### src/rtl/coeff_reduce_collector_if.sv
`default_nettype none
// ============================================================================
// Module      : coeff_reduce_collector_if
// Description : Bus between the adder-tree producer / polynomial consumer and
//               coeff_reduce_collector.
//                 inputs_ready_signal  producer -> collector, idata qualifier
//                 idata                producer -> collector, unreduced sum
//                 poly_ack             consumer -> collector, buffer taken
//                 coeffs               collector -> consumer, reduced buffer
//                 outputs_ready_signal collector -> consumer, buffer complete
//                 overflow             collector -> consumer, sticky drop flag
//               master = producer/consumer side, slave = collector side.
// Revision    : 1.0  initial release
// ============================================================================
interface coeff_reduce_collector_if #(
    parameter int IN_WIDTH = 23,
    parameter int Q_WIDTH  = 13,
    parameter int N_COEFFS = 128
);
    logic                                inputs_ready_signal;
    logic [IN_WIDTH-1:0]                 idata;
    logic                                poly_ack;
    logic [N_COEFFS-1:0][Q_WIDTH-1:0]    coeffs;
    logic                                outputs_ready_signal;
    logic                                overflow;

    modport master (
        output inputs_ready_signal,
        output idata,
        output poly_ack,
        input  coeffs,
        input  outputs_ready_signal,
        input  overflow
    );

    modport slave (
        input  inputs_ready_signal,
        input  idata,
        input  poly_ack,
        output coeffs,
        output outputs_ready_signal,
        output overflow
    );
endinterface
`default_nettype wire

### src/rtl/coeff_reduce_collector.sv
`default_nettype none
// ============================================================================
// Module      : coeff_reduce_collector
// Description : Reduces each unreduced coefficient sum modulo Q through a
//               3-stage Barrett pipeline and collects N_COEFFS results, in
//               arrival order, into a buffer that is presented to a consumer
//               until acknowledged.
// Ports       : clk  - clock, rising edge
//               rst  - asynchronous active-high reset
//               bus  - coeff_reduce_collector_if slave modport
//                      (inputs_ready_signal, idata, poly_ack in;
//                       coeffs, outputs_ready_signal, overflow out)
// Revision    : 1.0  initial release
// ============================================================================
module coeff_reduce_collector #(
    parameter int IN_WIDTH = 23,
    parameter int Q        = 7681,
    parameter int Q_WIDTH  = $clog2(Q),
    parameter int N_COEFFS = 128
) (
    input  wire logic                  clk,
    input  wire logic                  rst,
    coeff_reduce_collector_if.slave    bus
);

    // Barrett constant, derived from the parameters only
    localparam logic [IN_WIDTH-1:0] c_mu =
        IN_WIDTH'((64'd1 << IN_WIDTH) / 64'(Q));
    localparam logic [IN_WIDTH-1:0]  c_q_in = IN_WIDTH'(Q);
    localparam logic [Q_WIDTH+1:0]   c_q_r  = (Q_WIDTH+2)'(Q);
    localparam int                   IDX_W  = (N_COEFFS > 1) ? $clog2(N_COEFFS) : 1;
    localparam logic [IDX_W-1:0]     c_last_idx = IDX_W'(N_COEFFS - 1);

    localparam logic [0:0] c_collect = 1'b0;
    localparam logic [0:0] c_full    = 1'b1;

    // ------------------------------------------------------------------
    // Stage 1: capture x and the full-width product x*MU
    // ------------------------------------------------------------------
    logic [2*IN_WIDTH-1:0] w_p;
    logic                  r_s1_v;
    logic [IN_WIDTH-1:0]   r_s1_x;
    logic [2*IN_WIDTH-1:0] r_s1_p;

    assign w_p = {{IN_WIDTH{1'b0}}, bus.idata} * {{IN_WIDTH{1'b0}}, c_mu};

    always_ff @(posedge clk or posedge rst) begin
        if (rst) begin
            r_s1_v <= 1'b0;
            r_s1_x <= '0;
            r_s1_p <= '0;
        end else begin
            r_s1_v <= bus.inputs_ready_signal;
            r_s1_x <= bus.idata;
            r_s1_p <= w_p;
        end
    end

    // ------------------------------------------------------------------
    // Stage 2: r = x - floor(p / 2^IN_WIDTH) * Q
    // q_est*Q never exceeds x, so the subtraction fits IN_WIDTH bits and
    // the true remainder (< 3Q) lives entirely in the low Q_WIDTH+2 bits.
    // ------------------------------------------------------------------
    logic [IN_WIDTH-1:0] w_q_est;
    logic [IN_WIDTH-1:0] w_q_times;
    logic [IN_WIDTH-1:0] w_diff;
    logic                r_s2_v;
    logic [Q_WIDTH+1:0]  r_s2_r;

    assign w_q_est   = r_s1_p[2*IN_WIDTH-1:IN_WIDTH];
    assign w_q_times = w_q_est * c_q_in;
    assign w_diff    = r_s1_x - w_q_times;

    always_ff @(posedge clk or posedge rst) begin
        if (rst) begin
            r_s2_v <= 1'b0;
            r_s2_r <= '0;
        end else begin
            r_s2_v <= r_s1_v;
            r_s2_r <= w_diff[Q_WIDTH+1:0];
        end
    end

    // ------------------------------------------------------------------
    // Stage 3: up to two conditional subtractions bring r into [0, Q)
    // ------------------------------------------------------------------
    logic [Q_WIDTH+1:0] w_r1;
    logic [Q_WIDTH+1:0] w_r2;
    logic               r_s3_v;
    logic [Q_WIDTH-1:0] r_s3_d;

    assign w_r1 = (r_s2_r >= c_q_r) ? (r_s2_r - c_q_r) : r_s2_r;
    assign w_r2 = (w_r1   >= c_q_r) ? (w_r1   - c_q_r) : w_r1;

    always_ff @(posedge clk or posedge rst) begin
        if (rst) begin
            r_s3_v <= 1'b0;
            r_s3_d <= '0;
        end else begin
            r_s3_v <= r_s2_v;
            r_s3_d <= w_r2[Q_WIDTH-1:0];
        end
    end

    // Bits that are structurally zero or not needed by the reduction
    logic w_unused;
    assign w_unused = ^{r_s1_p[IN_WIDTH-1:0], w_diff[IN_WIDTH-1:Q_WIDTH+2], w_r2[Q_WIDTH+1:Q_WIDTH]};

    // ------------------------------------------------------------------
    // Collection state machine and output buffer
    // ------------------------------------------------------------------
    logic [0:0]                       r_state;
    logic [IDX_W-1:0]                 r_idx;
    logic                             r_overflow;
    logic [N_COEFFS-1:0][Q_WIDTH-1:0] r_coeffs;

    always_ff @(posedge clk or posedge rst) begin
        if (rst) begin
            r_state    <= c_collect;
            r_idx      <= '0;
            r_overflow <= 1'b0;
            r_coeffs   <= '0;
        end else begin
            case (r_state)
                c_collect: begin
                    if (r_s3_v) begin
                        r_coeffs[r_idx] <= r_s3_d;
                        if (r_idx == c_last_idx) begin
                            r_idx   <= '0;
                            r_state <= c_full;
                        end else begin
                            r_idx <= r_idx + 1'b1;
                        end
                    end
                end
                c_full: begin
                    if (bus.poly_ack) begin
                        // Ack takes priority: a coincident result starts the
                        // next polynomial at slot 0 instead of being dropped.
                        r_state <= c_collect;
                        if (r_s3_v) begin
                            r_coeffs[0] <= r_s3_d;
                            r_idx       <= IDX_W'(1);
                        end
                    end else if (r_s3_v) begin
                        r_overflow <= 1'b1;
                    end
                end
                default: begin
                    r_state <= c_collect;
                    r_idx   <= '0;
                end
            endcase
        end
    end

    assign bus.coeffs               = r_coeffs;
    assign bus.outputs_ready_signal = (r_state == c_full);
    assign bus.overflow             = r_overflow;

endmodule
`default_nettype wire

### src/flat_wrapper.sv
// flat-port wrapper written by rule: the top's interface ports become plain ports
module coeff_reduce_collector_flat 
#(
    parameter int IN_WIDTH = 23,
    parameter int Q        = 7681,
    parameter int Q_WIDTH  = $clog2(Q),
    parameter int N_COEFFS = 128
)
  (clk, rst, bus_inputs_ready_signal, bus_idata, bus_poly_ack, bus_coeffs, bus_outputs_ready_signal, bus_overflow);
  coeff_reduce_collector_if #(.IN_WIDTH(IN_WIDTH), .Q_WIDTH(Q_WIDTH), .N_COEFFS(N_COEFFS)) bus_i ();
  input  wire logic clk;
  input  wire logic rst;
  input wire logic [$bits(bus_i.inputs_ready_signal)-1:0] bus_inputs_ready_signal;
  input wire logic [$bits(bus_i.idata)-1:0] bus_idata;
  input wire logic [$bits(bus_i.poly_ack)-1:0] bus_poly_ack;
  output wire logic [$bits(bus_i.coeffs)-1:0] bus_coeffs;
  output wire logic [$bits(bus_i.outputs_ready_signal)-1:0] bus_outputs_ready_signal;
  output wire logic [$bits(bus_i.overflow)-1:0] bus_overflow;
  assign bus_i.inputs_ready_signal = bus_inputs_ready_signal;
  assign bus_i.idata = bus_idata;
  assign bus_i.poly_ack = bus_poly_ack;
  assign bus_coeffs = bus_i.coeffs;
  assign bus_outputs_ready_signal = bus_i.outputs_ready_signal;
  assign bus_overflow = bus_i.overflow;
  coeff_reduce_collector #(.IN_WIDTH(IN_WIDTH), .Q(Q), .Q_WIDTH(Q_WIDTH), .N_COEFFS(N_COEFFS)) u_core (.clk(clk), .rst(rst), .bus(bus_i));
endmodule
### config.mk
export PLATFORM = ihp-sg13g2
export DESIGN_NAME = coeff_reduce_collector_flat
export DESIGN_NICKNAME = d
export VERILOG_FILES = /design/src/rtl/coeff_reduce_collector_if.sv /design/src/rtl/coeff_reduce_collector.sv /design/src/flat_wrapper.sv
export SDC_FILE = /design/constraint.sdc
export NUM_CORES = 2
export LEC_CHECK = 0
export BUFFER_PORTS_ARGS = -buffer_cell sg13g2_buf_2
export CAP_MARGIN = 15
export CORE_AREA = 20 20 553 556
export DETAILED_ROUTE_END_ITERATION = 16
export DIE_AREA = 0 0 573 576
export PLACE_DENSITY = 0.7
export SLEW_MARGIN = 5
export SYNTH_ARGS = -nofsm -noshare
export SYNTH_HDL_FRONTEND = slang
export SYNTH_SLANG_ARGS = --single-unit
### constraint.sdc
create_clock -name clk -period 33.4 [get_ports clk]
set_input_delay 1.67 -clock clk [delete_from_list [all_inputs] [get_ports clk]]
set_output_delay 1.67 -clock clk [all_outputs]
set_load 0.01 [all_outputs]
==> impl_metrics.tcl <==
set metrics [dict create \
    dr.pass1.iters 5 \
    ys.flop_type "dfrbpq_1" \
    synth_seq_cells 1730 \
    hold_buffers 0 \
    crit_path_frequent_cell "buf_1" \
    r2r_slack_ns 30.57 \
    post-place-ws_ns 28.94 \
    syn_to_final_growth_pct 22.19 \
    cts_tree "built" \
    syn_nets 4884 \
    port-buffer-count 1692 \
    htree_levels 5 \
    cp.buffers_inverters 11 \
    slew_violations 0 \
    cts-resized-gates 0 \
    place_area_sq_um 144000 \
    min_period_ns 3.946 \
    fp.dieW_microns 573 \
    rsz0062_at_grt "no" \
    path_max_fanout 8 \
    slowest_stage "buf_1" \
    antenna_found_initial 1 \
    via_count 46836 \
    crit_type "primary input to asynchronous set/reset pin" \
    utilization 0.5506 \
    die_h_microns 576 \
    yosys_warnings 1 \
    num_rows 141 \
    setup_slack_ns 29.45 \
    startpoint "rst" \
    grt_pass1_wl_mm 494.5 \
    wirelength_mm 367.5 \
    syn_area_per_cell_sq_um 26.34 \
    postCtsSetupRepairBufs 0 \
    cts.sinks 1730 \
    fin_hold_ws_ns 0.1970 \
    cp-start-kind "primary input" \
    drt-initial-drc-count 2797 \
    ios 1693 \
    tightest_slew_ns 0.9851 \
    layout.nets 6984 \
    r2r_end "u_core.bus.coeffs[274]" \
    dp_hpwl_mm 297.1 \
    hp-class "flop to flop" \
    worst_r2r_path_depth 8 \
    syn-cell-area_sq_um 128000 \
    required_ns 33.66 \
    drv_cap 0 \
    clk_pin_slew_worst_paths_ns 0.03 \
    clock_path_buffers 4 \
    cp_num_cells 11 \
    cts_buffers 266 \
    drive_above_1_share 0.2845 \
    grt_max_degree 17 \
    leakagePower_nw 9306 \
    setup_viol 0 \
    crit_family "buffers and inverters" \
    fin_area_sq_um 156400 \
    max_freq_mhz 253.4 \
    hold_viol 0 \
    grt_pass1_vias 48963 \
    power.density_nw_per_um2 45.52 \
    cp_slowest_stage_delay_ns 0.30 \
    clkLatencyLatePin_ns 0.45 \
    track_usage 0.1365 \
    outcome "complete, but fails checks" \
    synth_cell_type_count 34 \
    taps 0 \
    antenna_cells 0 \
    endpoint "u_core.bus.coeffs[908]" \
    synthCells 4857 \
    drv_fanout 1 \
    initial_utilization 0.4506 \
    ys_seq_area_frac 0.6624 \
    end_kind "asynchronous set/reset pin" \
    period_share 0.1181 \
    place_congestion 0.6387 \
    cts-root-buf "buf_16" \
    mostFrequentLayoutCells "dfrbpq_1 (1730), buf_2 (1692), mux2_1 (1670)" \
    violations "fanout limit" \
    final_common_cell "dfrbpq_1" \
    regToRegStartpoint "u_core.bus.outputs_ready_signal" \
    ant_nets 0 \
    drcViolationCount 0 \
    cp_cell_sequence "buf_2, inv_1, buf_1, buf_1, buf_1, buf_1, buf_1, buf_1, buf_1, buf_1, buf_1" \
    wire_per_inst_microns 52.77 \
    finClkSkew_ns 0.01221 \
    viasPerCell 6.725 \
    slew_headroom 0.6071 \
    core_sq_um 284000 \
    overflow 0 \
    worst_ep_arrival_time_ns 4.21 \
    ir_drop_uv 708.7 \
    die_area_sq_um 330000 \
    fin_setup_tns_ns 0 \
]
## stage by stage
| step | cells | power (mW) |
|---|---|---|
| after floorplan | 4857 | 4.725 |
| after global placement | 6689 | 5.298 |
| after detailed placement | 6689 | 5.316 |
| after CTS | 6964 | 7.106 |
| after global routing | 6964 | 7.310 |
| final | 6964 | 7.118 |
## report_power, final
group | switching [mW] | total (mW) | internal (mW)
clock network | 0.620 | 1.82 | 1.19
registers | 0.287 | 3.86 | 3.57
logic | 0.843 | 1.45 | 0.603
total | 1.75 | 7.12 | 5.36
## worst min-delay path by stage
stage	startpoint	end	slack, ns	depth (start not counted)
finish	u_core.r_s2_v	u_core.r_s3_v	0.20	0
global route	u_core.r_s2_v	u_core.r_s3_v	0.20	0
CTS	u_core.r_s2_v	u_core.r_s3_v	0.19	0
detailed placement	u_core.r_s2_v	u_core.r_s3_v	0.19	0
global placement	u_core.r_s2_v	u_core.r_s3_v	0.18	0
floorplan	u_core.r_s1_v	u_core.r_s2_v	0.18	0
## cells in the mapped netlist (all sizes together), types with 17 or more instances
master,instances,area (sq um)
a21o,21,266.7
a21oi,73,705.8
a221oi,17,246.8
and2,31,281.2
buf,591,4658
dfrbpq,1730,84750
inv,44,239.5
mux2,1670,30300
nand2,147,1070
nand2b,29,263.1
nand3,26,235.9
nor2,143,1049
nor2b,26,235.9
nor3,31,288.5
o21ai,79,716.7
or2,20,183.3
xnor2,79,1147
xor2,50,725.8
## cell type report
| type | instances | area [sq um] |
|---|---|---|
| clock buffers | 273 | 12380 |
| clock inverters | 2 | 18.14 |
| fillers | 13850 | 127600 |
| inverters | 44 | 239.5 |
| multi-input cells | 2492 | 38310 |
| flip-flops and latches | 1730 | 84750 |
| repair buffers | 2423 | 20660 |
## routing by layer
| layer | part of all wire | up-vias | global-route usage | wire [microns] |
|---|---|---|---|---|
| Metal2 | 0.50 | 23656 | 0.3182 | 185400 |
| Metal3 | 0.47 | 970 | 0.2304 | 172000 |
| Metal1 | - | 22196 | - | - |
| Metal4 | 0.027 | 14 | 0.004640 | 9774 |
| Metal5 | 0.00064 | - | 0.0002850 | 237 |
## logic make-up (layout without fill, tap and decap cells)
| logic type | Yosys count | after routing | share of synthesized area |
|---|---|---|---|
| flip-flops | 1730 | 1730 | 0.6624 |
| AND/OR/NAND/NOR | 490 | 490 | 0.03169 |
| XOR/XNOR | 129 | 129 | 0.01463 |
| AO/OA/AOI/OAI | 203 | 203 | 0.01623 |
| buffers and inverters | 635 | 2742 | 0.03827 |
| multiplexers | 1670 | 1670 | 0.2368 |
## sequential cells by signal, indices dropped and copies added, names as in the netlist
name and flops:
u_core.r_s3_v 1, u_core.bus.outputs_ready_signal 1, u_core.r_s3_d 13, u_core.r_idx 7
u_core.bus.overflow 1, u_core.r_s1_p 11, u_core.r_s1_v 1, u_core.bus.coeffs 1664
u_core.r_s1_x 15, u_core.r_s2_r 15, u_core.r_s2_v 1
(Power assumes the default switching activity.)
